[src/rtl/pipe_f_stage.sv]
// pipe_f_stage: instruction-fetch stage. Owns the PC, selects the next PC,
// runs a ready/request instruction-memory port, and feeds pc4/ins to IF/ID.
// A one-entry holding buffer keeps an instruction that arrived while decode
// was stalled. A pending-redirect register keeps a branch/jump target that
// decode resolved while the delay-slot fetch was still waiting on memory.
module pipe_f_stage #(
  parameter logic [31:0] RESET_PC = 32'h0000_0000
) (
  input  logic        clock,
  input  logic        resetn,
  input  logic [1:0]  pcsource,
  input  logic [31:0] bpc,
  input  logic [31:0] rpc,
  input  logic [31:0] jpc,
  input  logic        wpcir,
  output logic        imem_req,
  output logic [31:0] imem_addr,
  input  logic [31:0] imem_rdata,
  input  logic        imem_ready,
  output logic [31:0] pc,
  output logic [31:0] pc4,
  output logic [31:0] ins,
  output logic        if_busy
);

  logic [31:0] r_pc;
  logic [31:0] r_hbuf;
  logic        r_hvalid;
  logic        r_rpend;
  logic [31:0] r_rtarget;

  logic        w_req;
  logic        w_hit;
  logic        w_avail;
  logic        w_deliver;
  logic [31:0] w_pc4;
  logic [31:0] w_sel;
  logic [31:0] w_npc;

  // The request is dropped while the holding buffer already has the
  // instruction for this PC, and is forced low during reset.
  assign w_req     = resetn & ~r_hvalid;
  assign w_hit     = w_req & imem_ready;
  assign w_avail   = r_hvalid | w_hit;
  assign w_deliver = w_avail & wpcir;
  assign w_pc4     = r_pc + 32'd4;

  assign imem_req  = w_req;
  assign imem_addr = r_pc;
  assign pc        = r_pc;
  assign pc4       = w_pc4;
  assign if_busy   = ~w_avail;

  // Instruction to IF/ID: held copy first, then live memory data, else bubble.
  always_comb begin
    ins = 32'h0;
    if (r_hvalid)
      ins = r_hbuf;
    else if (w_hit)
      ins = imem_rdata;
  end

  // Decode's next-PC choice; the adder wraps modulo 2^32 naturally.
  always_comb begin
    w_sel = w_pc4;
    case (pcsource)
      2'b00:   w_sel = w_pc4;
      2'b01:   w_sel = bpc;
      2'b10:   w_sel = rpc;
      default: w_sel = jpc;
    endcase
  end

  // A stored redirect wins over whatever decode presents now (decode is
  // sending a bubble while the delay slot is still being fetched).
  always_comb begin
    w_npc = w_sel;
    if (r_rpend)
      w_npc = r_rtarget;
  end

  // PC, holding buffer and pending-redirect update.
  always_ff @(posedge clock or negedge resetn) begin
    if (!resetn) begin
      r_pc      <= RESET_PC;
      r_hbuf    <= 32'h0;
      r_hvalid  <= 1'b0;
      r_rpend   <= 1'b0;
      r_rtarget <= 32'h0;
    end else if (w_deliver) begin
      r_pc     <= w_npc;
      r_hvalid <= 1'b0;
      r_rpend  <= 1'b0;
    end else if (w_avail && !r_hvalid) begin
      // Decode stalled with the instruction in hand: park it, stop requesting.
      r_hbuf   <= imem_rdata;
      r_hvalid <= 1'b1;
    end else if (!w_avail && wpcir && (pcsource != 2'b00) && !r_rpend) begin
      // Redirect resolved before its delay slot arrived: remember the target.
      r_rpend   <= 1'b1;
      r_rtarget <= w_sel;
    end
  end

endmodule
[config.mk]
export PLATFORM = asap7
export DESIGN_NAME = pipe_f_stage
export DESIGN_NICKNAME = d
export VERILOG_FILES = /design/src/rtl/pipe_f_stage.sv
export SDC_FILE = /design/constraint.sdc
export NUM_CORES = 1
export LEC_CHECK = 0
export BUFFER_PORTS_ARGS = -buffer_cell BUFx2_ASAP7_75t_R
export CAP_MARGIN = 20
export CORE_AREA = 1 1 10.7 20.4
export CORNER = TC
export CTS_CLUSTER_DIAMETER = 30
export CTS_CLUSTER_SIZE = 10
export DETAILED_ROUTE_END_ITERATION = 8
export DIE_AREA = 0 0 11.7 21.4
export PLACE_DENSITY_LB_ADDON = 0.05
export SLEW_MARGIN = 5
export SYNTH_ARGS = -nofsm -noshare
export SYNTH_HDL_FRONTEND = slang
export SYNTH_SLANG_ARGS = --single-unit
[constraint.sdc]
# times in ps, capacitances in fF
create_clock -name clock -period 670 [get_ports clock]
set_input_delay 100.5 -clock clock [delete_from_list [all_inputs] [get_ports clock]]
set_output_delay 100.5 -clock clock [all_outputs]
set_load 5 [all_outputs]
# After elaboration in Yosys (flattened, before gate mapping)
# Cells that the tools add are included.
word_totals:
  elab_cells: 40
  ff_bits: 98
  input_bits: 134
  out_inout_bits: 130
classes:
  n_reduce_logical: 14
  eq_ne: 3
  addsub: 1
  n_mux: 9
  bitwise_logic: 8
ops:
  columns: ["cell", "count"]
  rows:
  - ["$mux W32", 3]
  - ["$pmux W32 S3", 1]
  - ["$add A32 B3 Y32 const B", 1]
  - ["$reduce_bool A2 Y1", 3]
  - ["$mux W1", 5]
  - ["$logic_and A1 B1 Y1", 4]
  - ["$not A1 Y1", 4]
  - ["$reduce_and A2 Y1", 2]
  - ["$and A1 B1 Y1", 3]
  - ["$logic_not A1 Y1", 3]
  - ["$reduce_and A3 Y1", 1]
  - ["$eq A2 B1 Y1 const B", 1]
  - ["$eq A2 B2 Y1 const B", 1]
  - ["$logic_not A2 Y1", 1]
  - ["$ne A2 B2 Y1 const B", 1]
  - ["$or A1 B1 Y1", 1]

# Logic depth before layout (Yosys ltp)
# Gate-level depths: netlist of run 1.
logic_depth:
  depth_word: 11
  ltp_mapped: 8
  mapped_depth_nobuf: 5

# Worst setup path after synthesis of run 1
# Ideal clock, no wire load.
synth_path:
  path_type: "register to output"
  start: "register r_pc[2], in the netlist imem_addr[2]"
  end: "output port pc4[31]"
  setup_slack_ps: 237.0
  required_time_ps: 569.5
  n_path_buf: 3
  arrival_time_ps: 332.5
  stages_incl_launch_ff: 8
  cell_sequence: "DFFASRHQNx1 > BUFx4f > OR5x1 > BUFx6f > OR3x1 > BUFx3 > NOR2x1 > XNOR2x2"
synth_between:
  elab_chain_cells: 1
synth_rtl:
  columns: ["element", "line", "text"]
  rows:
  - ["from (decl)", "26", "logic [31:0] r_pc;"]
  - ["from (signal assigned)", "91", "r_pc <= w_npc;"]
  - ["$add A32 B3 Y32", "46", "assign w_pc4 = r_pc + 32'd4;"]
  - ["to (decl)", "21", "output logic [31:0] pc4,"]
# No other way between the ends.

# Worst setup path after layout of run 1
# Same ends and word-level chain as after synthesis.

==> flow_metrics.py, run 1 <==
metrics = {
    "routing": {
        "route.vias.total": 8604,
        "first_pass_iters": 4,
        "detail_route.wl_per_cell_um": 2.22,
        "drt_iter0_drc": 175,
        "drc": 0,
        "vias_per_cell": 7.10,
        "final_antenna_net_count": 0,
        "routed_wl_um": 2690,
    },
    "layout": {
        "fin_cells": 1212,
        "nNetsFinal": 1200,
        "area_delta_synth_final_pct": 23.0,
        "finalInstanceArea_um2": 123,
        "final_util_pct": 66.4,
        "fillers": 1102,
        "seq_area_um2": 37.1,
        "antennaDiodeCount": 0,
        "drive_above_1_share_pct": 42.2,
        "multi_input_area_um2": 51.8,
    },
    "clock_tree": {
        "ctsResizeCount": 0,
        "cts_root_buf": "BUFx4",
        "path_clk_slew_ps": 28,
        "cts_hold_buffers": 0,
        "cts_max_level": 3,
        "cts_max_path_buffers": 2,
        "clk_latency_ps": 68,
        "cts_buffers": 9,
        "cts_setup_buffers": 0,
        "cts_sinks": 98,
        "cts_tree": "done",
    },
    "grt": {
        "grt_pass1_wl_um": 4150,
        "grt_remaining_overflow": 0,
        "grt_pass1_vias": 8135,
        "track_usage_pct": 12.9,
        "grt_max_degree": 100,
    },
    "floorplanning": {
        "die_w_um": 11.7,
        "dieArea_um2": 250,
        "die_y_um": 21.4,
        "rows": 71,
        "initial_core_util_pct": 54.0,
        "coreArea_um2": 185,
        "top_level_ports": 264,
    },
    "placed_design": {
        "post-place-ws_ps": 164,
        "portBuffers": 263,
        "placed_cells": 1197,
        "gp_congestion": 0.568,
        "hpwl_um": 2060,
        "place_area_um2": 121,
    },
    "setup_path": {
        "arrival_ps": 466,
        "critical-path-top-delay-family": "simple AND/OR/NAND/NOR gates",
        "cp.required_ps": 570,
        "critPathBufInv": 1,
        "crit_fanout": 14,
        "critPathKind": "register to primary output",
        "crit-reg2reg-launch": "r_hvalid",
        "slowest_stage": "DFFASRHQNx1",
        "end_kind": "primary output",
        "slowest_delay_ps": 92,
        "worst_setup_path_start_kind": "register",
        "regToRegSetupSlack_ps": 155,
        "r2r_cells": 6,
        "crit_chain": "OR5x1, OR3x1, NOR2x1, XNOR2x2, BUFx2",
        "rr_endpoint": "r_rtarget[29]",
    },
    "synthesis": {
        "mappedNetlistArea_um2": 100,
        "synth-simple-area-share_pct": 20.7,
        "syn_area_per_cell_um2": 0.128,
        "synth_compound_area_share_pct": 29.0,
        "syn_inst": 781,
        "synth_cell_types": 38,
        "yosysWarnings": 1,
        "synthArstFlopShare_pct": 100,
        "ys_seq_area_share_pct": 37.1,
        "synthAdderAreaFrac_pct": 0,
        "ys.flop_type": "DFFASRHQNx1",
        "synth_seq_cells": 98,
        "synth_comb_area_leader": "compound AO/OA/AOI/OAI gates",
        "synth_xor_area_share_pct": 2.13,
    },
    "power_and_ir_drop": {
        "powerDensity_nw_per_um2": 8100,
        "ir_drop_mv": 2.41,
        "p_total_uw": 996,
        "p_leak_nw": 82.2,
    },
    "outcome": {
        "status": "finished clean",
    },
    "timing": {
        "timing_hold_violations_final": 0,
        "fin_ws_ps": 104,
        "tightest_slew_ps": 246,
        "slew_viol_final": 0,
        "fin_crit_sh_pct": 84.5,
        "hold_ws_ps": 46.3,
        "max_freq_ghz": 1.77,
        "finClkSkew_ps": 4.61,
        "finalCriticalPeriod_ps": 566,
        "setup_viol": 0,
        "tns_ps": 0,
        "rsz0062_at_grt": "no",
        "relSlewSlack_pct": 23.1,
    },
    "min_path": {
        "min_to": "r_hvalid",
        "hold_depth": 2,
        "hp-start": "wpcir",
        "hold_path.class": "input port to register",
    },
    "flow_run": {
        "drv_cap": 0,
    },
}
==> worst max path at each step <==
stage,startpoint,end,slack (ps),cells past startpoint
2_1_floorplan,imem_addr[2],pc4[31],237,7
3_3_place_gp,imem_ready,r_rtarget[29],167,7
3_5_place_dp,r_hvalid,r_rtarget[29],164,6
4_1_cts,imem_addr[2],pc4[31],106,5
5_1_grt,imem_addr[2],pc4[31],89,5
6_report,imem_addr[2],pc4[31],104,5
==> worst reg2reg max path, stage by stage (launching register included) <==
cell and delay [ps]:
DFFASRHQNx1 67, INVx1 91, NOR2x1 101, NAND2x1 114
BUFx3 67, AO221x1 38, OA21x2 22
==> synthesized netlist by cell type (3+ instances only) <==
cell	count	area (um2)
DFFASRHQNx1	98	37.1
BUFx2	89	6.49
INVx1	89	3.89
AO21x1	85	7.44
NOR2x1	50	4.37
AND2x2	48	4.20
OR3x1	43	3.76
OR2x2	33	2.89
AO32x1	32	3.73
OA211x2	31	3.62
OA21x2	31	3.16
AOI21x1	19	2.22
NAND2x1	16	1.40
OAI21x1	15	1.75
AO22x1	14	1.84
OR4x1	14	1.43
AND3x1	13	1.14
XNOR2x2	9	1.44
OR5x1	7	0.816
AO222x2	5	0.875
AOI221x1	5	1.02
NOR3x1	4	0.642
OAI22x1	4	0.583
AO221x1	3	0.437
AOI22x1	3	0.437
XNOR2x1	3	0.525
==> layer usage <==
metal	global-route usage, %	vias up	wire length, um
M2	24.7	4635	809
M7	0	-	0
M5	4.93	0	144
M6	0	0	0
M4	4.28	150	301
M3	28.8	661	1440
M1	-	3158	-
==> final cells by class <==
cell class | instances | area share [%]
Clock buffer | 14 | 1.34
Clock inverter | 1 | 0.0593
Inverter | 89 | 3.17
Multi-Input combinational cell | 499 | 42.2
Sequential cell | 98 | 30.2
Tap cell | 142 | 3.37
Tie cell | 98 | 3.49
Timing Repair Buffer | 271 | 16.2
==> kinds of logic after synthesis <==
family                 Yosys count
other                            1
AO/OA/AOI/OAI                  257
XOR/XNOR                        13
buffers and inverters          183
flip-flops                      98
AND/OR/NAND/NOR                229
==> cells in the final DEF (no fill, tap or decap), types with 3 or more instances in the layout <==
cell type    count
AO221x1          3
AO32x1          32
AND2x2          48
NAND2x1         16
INVx1           89
AOI21x1         19
OA21x2          31
NOR2x1          50
AND3x1          13
NOR3x1           4
OA211x2         31
AO21x1          85
OR4x1           14
BUFx3            8
TIEHIx1         98
BUFx2          264
OR2x2           33
OAI21x1         15
XNOR2x1          3
OR3x1           43
AOI22x1          3
OR5x1            7
BUFx4            9
XNOR2x2          9
AOI221x1         5
AO22x1          14
DFFASRHQNx1     98
AO222x2          5
OAI22x1          4
==> flip-flops by register name, indices dropped and copies added (netlist names) <==
register   count
r_hbuf        32
r_rpend        1
imem_addr     32
r_hvalid       1
r_rtarget     32
==> where the power goes <==
group          total (mW)  internal (mW)  switching (mW)  leakage, nW
Sequential          0.322          0.256          0.0661         17.7
Combinational       0.573          0.236           0.336         62.4
Clock               0.101         0.0452          0.0560         2.14
Note: power is estimated with default switching activity, not from simulation.
==> run 2, diff against run 1 <==
--- a/config.mk
+++ b/config.mk
@@ -5,14 +5,15 @@
 export SDC_FILE = /design/constraint.sdc
 export NUM_CORES = 1
 export LEC_CHECK = 0
+export ABC_AREA = 1
 export BUFFER_PORTS_ARGS = -buffer_cell BUFx2_ASAP7_75t_R
 export CAP_MARGIN = 20
-export CORE_AREA = 1 1 10.7 20.4
+export CORE_AREA = 1 1 11.6 22.2
 export CORNER = TC
 export CTS_CLUSTER_DIAMETER = 30
 export CTS_CLUSTER_SIZE = 10
 export DETAILED_ROUTE_END_ITERATION = 8
-export DIE_AREA = 0 0 11.7 21.4
+export DIE_AREA = 0 0 12.6 23.2
 export PLACE_DENSITY_LB_ADDON = 0.05
 export SLEW_MARGIN = 5
 export SYNTH_ARGS = -nofsm -noshare
==> constraint.sdc (replaced) <==
# times in ps, capacitances in fF
create_clock -name clock -period 490 [get_ports clock]
set_input_delay 73.5 -clock clock [delete_from_list [all_inputs] [get_ports clock]]
set_output_delay 73.5 -clock clock [all_outputs]
set_load 5 [all_outputs]
==> run 2 against run 1 <==
Against the previous run: sequential share of layout area fell by 1.2 points; critical path depth rose by 4; wire length increased by 1.8%; combinational power grew 27%; count of clock-buffer cells in the layout fell by 2; hold slack worse by 30 ps; first-iteration DRC count is 35% higher; clock power is 43% higher; register-to-register slack worse by 52 ps; global-route usage fell by 1.8 points; worst setup slack lost 63 ps; critical path type unchanged; largest cell class unchanged.
==> flow_metrics.py, run 2 <==
metrics = {
    "layout": {
        "nNetsFinal": 1241,
        "layout_common_cells": "BUFx2, DFFASRHQNx1, TIEHIx1",
        "antennaDiodeCount": 0,
        "final_common_cell": "BUFx2",
        "fin_cells": 1268,
        "area_delta_synth_final_pct": 23.3,
        "drive_above_1_share_pct": 32.7,
        "finalInstanceArea_um2": 128,
    },
    "synthesis": {
        "ys_seq_area_share_pct": 35.7,
        "yosysWarnings": 1,
        "synth_xor_area_share_pct": 2.16,
        "mappedNetlistArea_um2": 104,
        "synth.top_cell.area_share_pct": 35.7,
        "synth_cell_types": 33,
        "syn_inst": 810,
        "synthAdderAreaFrac_pct": 0,
        "synth_seq_cells": 98,
        "yosys.area.top_type": "DFFASRHQNx1",
        "yosysMostFrequentCell": "DFFASRHQNx1",
        "synth-simple-area-share_pct": 23.1,
        "ys.flop_type": "DFFASRHQNx1",
        "synth_top_cells_by_count": "DFFASRHQNx1, INVx1, AO21x1",
        "synth_compound_area_share_pct": 28.1,
        "syn_area_per_cell_um2": 0.128,
        "synthTopCellsByArea": "DFFASRHQNx1, OAI21x1, AO21x1",
        "synth_comb_area_leader": "compound AO/OA/AOI/OAI gates",
        "synthArstFlopShare_pct": 100,
    },
    "clock_tree": {
        "cts_sinks": 98,
        "clk_latency_ps": 68,
        "cts_hold_buffers": 0,
        "cts_buffers": 9,
        "cts_tree": "done",
        "cts_setup_buffers": 0,
        "ctsResizeCount": 0,
        "cts_max_level": 3,
        "path_clk_slew_ps": 30,
        "cts_max_path_buffers": 2,
        "cts_root_buf": "BUFx4",
    },
    "setup_path": {
        "critPathKind": "register to primary output",
        "r2r_cells": 6,
        "cp.required_ps": 417,
        "arrival_ps": 376,
        "rr_endpoint": "imem_addr[6]",
        "end_kind": "primary output",
        "regToRegSetupSlack_ps": 103,
        "worst_setup_path_start_kind": "register",
        "crit-reg2reg-launch": "r_hvalid",
        "crit_fanout": 5,
    },
    "power_and_ir_drop": {
        "switching_power_uw": 636,
        "clkPwrFrac_pct": 11.2,
        "ir_drop_mv": 4.95,
        "p_comb_share_pct": 56.7,
        "seqPwrFrac_pct": 32.1,
        "internal-power_uw": 649,
        "powerDensity_nw_per_um2": 10000,
        "switching_share_pct": 49.5,
        "p_leak_nw": 84.5,
    },
    "floorplanning": {
        "top_level_ports": 264,
        "rows": 78,
        "coreArea_um2": 222,
        "initial_core_util_pct": 46.9,
        "die_y_um": 23.2,
        "die_w_um": 12.6,
        "dieArea_um2": 292,
    },
    "timing": {
        "fin_crit_sh_pct": 91.7,
        "finalCriticalPeriod_ps": 450,
        "finClkSkew_ps": 4.67,
        "slew_viol_final": 0,
        "timing_hold_violations_final": 0,
        "setup_viol": 0,
        "max_freq_ghz": 2.22,
        "relSlewSlack_pct": 34.3,
        "tns_ps": 0,
        "fin_ws_ps": 40.4,
        "tightest_slew_ps": 210,
        "rsz0062_at_grt": "no",
    },
    "placed_design": {
        "post-place-ws_ps": 80.4,
        "place_area_um2": 126,
        "hpwl_um": 2110,
        "portBuffers": 263,
        "gp_congestion": 0.576,
        "placed_cells": 1252,
    },
    "routing": {
        "vias_per_cell": 6.78,
        "detail_route.wl_per_cell_um": 2.16,
        "drc": 0,
        "first_pass_iters": 4,
        "routed_wl_um": 2740,
        "final_antenna_net_count": 0,
        "drt_iter0_drc": 236,
        "route.vias.total": 8599,
    },
    "flow_run": {
        "drv_cap": 0,
    },
    "grt": {
        "track_usage_pct": 11.1,
        "grt_pass1_wl_um": 4190,
        "grt_pass1_vias": 8099,
        "grt_remaining_overflow": 0,
        "grt_max_degree": 51,
    },
    "min_path": {
        "hp-start": "wpcir",
        "hold_path.class": "input port to register",
        "min_to": "r_hvalid",
        "hold_depth": 2,
    },
    "outcome": {
        "status": "finished clean",
    },
}
==> run 2: how the worst max path moves through the flow <==
stage | from | endpoint | slack, ps | cells after the start
6_report | imem_addr[3] | pc4[30] | 40 | 9
4_1_cts | imem_addr[3] | pc4[30] | 33 | 9
3_5_place_dp | resetn | imem_addr[8] | 80 | 7
5_1_grt | imem_addr[3] | pc4[30] | 20 | 9
2_1_floorplan | imem_addr[2] | pc4[30] | 139 | 8
3_3_place_gp | resetn | imem_addr[9] | 87 | 7
==> run 2: worst max-delay path, stage by stage (launching register included) <==
cell         delay, ps
DFFASRHQNx1         87
NOR2x2              30
NAND2x2             33
NOR2x1              29
NAND2x2             35
NOR2x1              24
INVx1               14
NAND2x1             14
INVx1               11
BUFx2               27
==> run 2: per-stage QoR <==
step                hold slack [ps]  power [mW]  util [%]
finish                         16.6        1.29      57.8
global route                   11.7        1.33      57.8
CTS                            13.4        1.29      57.8
detailed placement             55.9        1.15      56.9
global placement               55.4        1.15      56.9
floorplan                      52.3        1.00         -
==> run 2: cell families after synthesis <==
logic type | count (synthesis)
AO/OA/AOI/OAI | 264
AND/OR/NAND/NOR | 252
buffers and inverters | 181
flip-flops | 98
XOR/XNOR | 14
other | 1
==> run 2: final cells by class <==
| cell class | instances | area (um2) |
|---|---|---|
| Sequential cell | 98 | 37.1 |
| Tap cell | 156 | 4.55 |
| Timing Repair Buffer | 278 | 20.6 |
| Multi-Input combinational cell | 530 | 55.5 |
| Clock inverter | 4 | 0.583 |
| Tie cell | 98 | 4.29 |
| Clock buffer | 12 | 1.47 |
| Inverter | 92 | 4.10 |
| Fill cell | 1340 | 93.5 |
==> run 2: per-layer routing <==
metal	vias up	track usage, %	share of wire [%]	routed length, um
M1	3202	-	-	-
M2	4688	25.4	38	1030
M3	597	21.1	45	1230
M4	112	4.88	13	343
M5	0	3.76	4.8	131
M6	0	0	0	0
M7	-	0	0	0
==> run 2: power by group through the flow <==
stage,clock network (mW),registers [mW],logic (mW)
finish,0.144,0.413,0.729
CTS,0.147,0.413,0.733
global route,0.152,0.420,0.760
floorplan,0,0.399,0.603
detailed placement,0,0.420,0.731
global placement,0,0.419,0.727
==> run 3, diff against run 2 <==
--- a/config.mk
+++ b/config.mk
@@ -8,12 +8,12 @@
 export ABC_AREA = 1
 export BUFFER_PORTS_ARGS = -buffer_cell BUFx2_ASAP7_75t_R
 export CAP_MARGIN = 20
-export CORE_AREA = 1 1 11.6 22.2
+export CORE_AREA = 2.5 2.5 13.1 23.7
 export CORNER = TC
 export CTS_CLUSTER_DIAMETER = 30
 export CTS_CLUSTER_SIZE = 10
 export DETAILED_ROUTE_END_ITERATION = 8
-export DIE_AREA = 0 0 12.6 23.2
+export DIE_AREA = 0 0 15.6 26.2
 export PLACE_DENSITY_LB_ADDON = 0.05
 export SLEW_MARGIN = 5
 export SYNTH_ARGS = -nofsm -noshare
==> run 3 against run 2 <==
Against the previous run: global-route usage fell by 2.2 points; maximum frequency rose by 1.6%; critical path depth fell by 1; final area barely moved; register-to-register slack barely moved; sequential cell count did not move; non-clock buffer count did not move; clock power fell by 6%; count of clock-buffer cells in the layout fell by 3; via count barely moved; first-iteration DRC count rose by 1.7%; die area rose by 40%; critical path type unchanged; largest power group unchanged.
==> flow_metrics.py, run 3 (synthesized netlist as in run 2, its figures left out) <==
metrics = {
    "floorplanning": {
        "rows": 77,
        "initial_core_util_pct": 47.5,
        "die_w_um": 15.6,
        "dieArea_um2": 409,
        "coreArea_um2": 219,
        "die_y_um": 26.2,
        "top_level_ports": 264,
    },
    "layout": {
        "fin_cells": 1266,
        "final_util_pct": 58.6,
        "final_common_cell": "BUFx2",
        "area_delta_synth_final_pct": 23.3,
        "layout_common_cells": "BUFx2, DFFASRHQNx1, TIEHIx1",
        "drive_above_1_share_pct": 32.7,
        "nNetsFinal": 1241,
        "finalInstanceArea_um2": 128,
        "antennaDiodeCount": 0,
        "seq_area_um2": 37.1,
        "multi_input_area_um2": 55.5,
        "fillers": 1335,
    },
    "timing": {
        "rsz0062_at_grt": "no",
        "fin_crit_sh_pct": 90.3,
        "finalCriticalPeriod_ps": 442,
        "setup_viol": 0,
        "max_freq_ghz": 2.26,
        "finClkSkew_ps": 5.92,
        "fin_ws_ps": 47.6,
        "tns_ps": 0,
        "relSlewSlack_pct": 39.3,
        "hold_ws_ps": 11.8,
        "tightest_slew_ps": 194,
        "timing_hold_violations_final": 0,
        "slew_viol_final": 0,
    },
    "setup_path": {
        "crit_fanout": 8,
        "critPathKind": "register to primary output",
        "critPathBufInv": 1,
        "r2r_cells": 7,
        "cp.required_ps": 417,
        "worst_setup_path_start_kind": "register",
        "cp.depth": 8,
        "slowest_delay_ps": 95,
        "regToRegSetupSlack_ps": 104,
        "arrival_ps": 369,
        "critical-path-top-delay-family": "simple AND/OR/NAND/NOR gates",
        "slowest_stage": "DFFASRHQNx1",
        "rr_endpoint": "imem_addr[18]",
        "crit_chain": "NOR2x2, NAND2x2, NOR2x2, NAND2x1, NOR2x1, NAND2x1, NAND2x1, BUFx2",
        "crit-reg2reg-launch": "r_hvalid",
        "crit_path_frequent_cell": "NAND2x1",
        "end_kind": "primary output",
    },
    "placed_design": {
        "placed_cells": 1250,
        "gp_congestion": 0.578,
        "hpwl_um": 2540,
        "post-place-ws_ps": 85.3,
        "place_area_um2": 126,
        "portBuffers": 263,
    },
    "clock_tree": {
        "cts_buffers": 9,
        "cts_sinks": 98,
        "clk_latency_ps": 71,
        "cts_setup_buffers": 0,
        "cts_tree": "done",
        "path_clk_slew_ps": 33,
        "cts_max_level": 3,
        "cts_max_path_buffers": 2,
        "cts_hold_buffers": 0,
        "cts_root_buf": "BUFx4",
        "ctsResizeCount": 0,
    },
    "outcome": {
        "status": "finished clean",
    },
    "min_path": {
        "min_to": "r_hvalid",
        "hold_path.class": "input port to register",
        "hold_depth": 2,
        "hp-start": "wpcir",
    },
    "power_and_ir_drop": {
        "powerDensity_nw_per_um2": 10000,
        "p_leak_nw": 84.7,
        "p_total_mw": 1.28,
        "ir_drop_mv": 3.57,
    },
    "routing": {
        "drc": 0,
        "route.vias.total": 8607,
        "first_pass_iters": 4,
        "drt_iter0_drc": 240,
        "final_antenna_net_count": 0,
        "detail_route.wl_per_cell_um": 2.46,
        "routed_wl_um": 3120,
        "vias_per_cell": 6.80,
    },
    "flow_run": {
        "drv_cap": 0,
    },
    "grt": {
        "grt_pass1_vias": 7978,
        "grt_pass1_wl_um": 4610,
        "grt_remaining_overflow": 0,
        "grt_max_degree": 100,
        "track_usage_pct": 8.98,
    },
}
run 3: cell count changes in the layout (fill, tap and decap cells not counted):
cell	change
BUFx8	-2
CKINVDCx5p33	-1
CKINVDCx6p67	+1
INVx5	+2
BUFx3	-2
INVx8	+1
BUFx6f	+1
run 3: worst max-delay path by stage:
stage            startpoint       endpoint  slack (ps)
2_1_floorplan  imem_addr[2]        pc4[30]         139
3_3_place_gp     imem_ready  imem_addr[20]          90
3_5_place_dp     imem_ready  imem_addr[20]          85
4_1_cts        imem_addr[6]        pc4[20]          43
5_1_grt        imem_addr[6]        pc4[20]          29
6_report       imem_addr[6]        pc4[20]          48
run 3: cell type report:
cell class / count / area share [%]
inverter: 92 / 3.20
multi-input combinational: 530 / 43.3
tap: 154 / 3.50
tie: 98 / 3.34
clock buffer: 9 / 0.716
sequential: 98 / 29.0
clock inverter: 7 / 0.751
timing repair buffer: 278 / 16.2
run 3: layer usage:
metal / routed length, um / global-route usage (%) / vias to the layer above
M7: 0 / 0 / -
M6: 0 / 0 / 0
M5: 145 / 2.80 / 0
M4: 517 / 7.15 / 105
M3: 1450 / 17.7 / 599
M2: 1010 / 16.6 / 4701
M1: - / - / 3202
run 3: report_power, final:
group	switching, mW	internal, mW
registers	0.0819	0.326
logic	0.479	0.263
clock network	0.0916	0.0430
total	0.653	0.632
run 3: worst reg2reg max path, delay by kind of cell (launching register included):
kind | cells | stage delay, ps
and+or+nand+nor | 3 | 114
buffers and inverters | 2 | 139
AOI/OAI and AO/OA | 2 | 43
DFF | 1 | 67
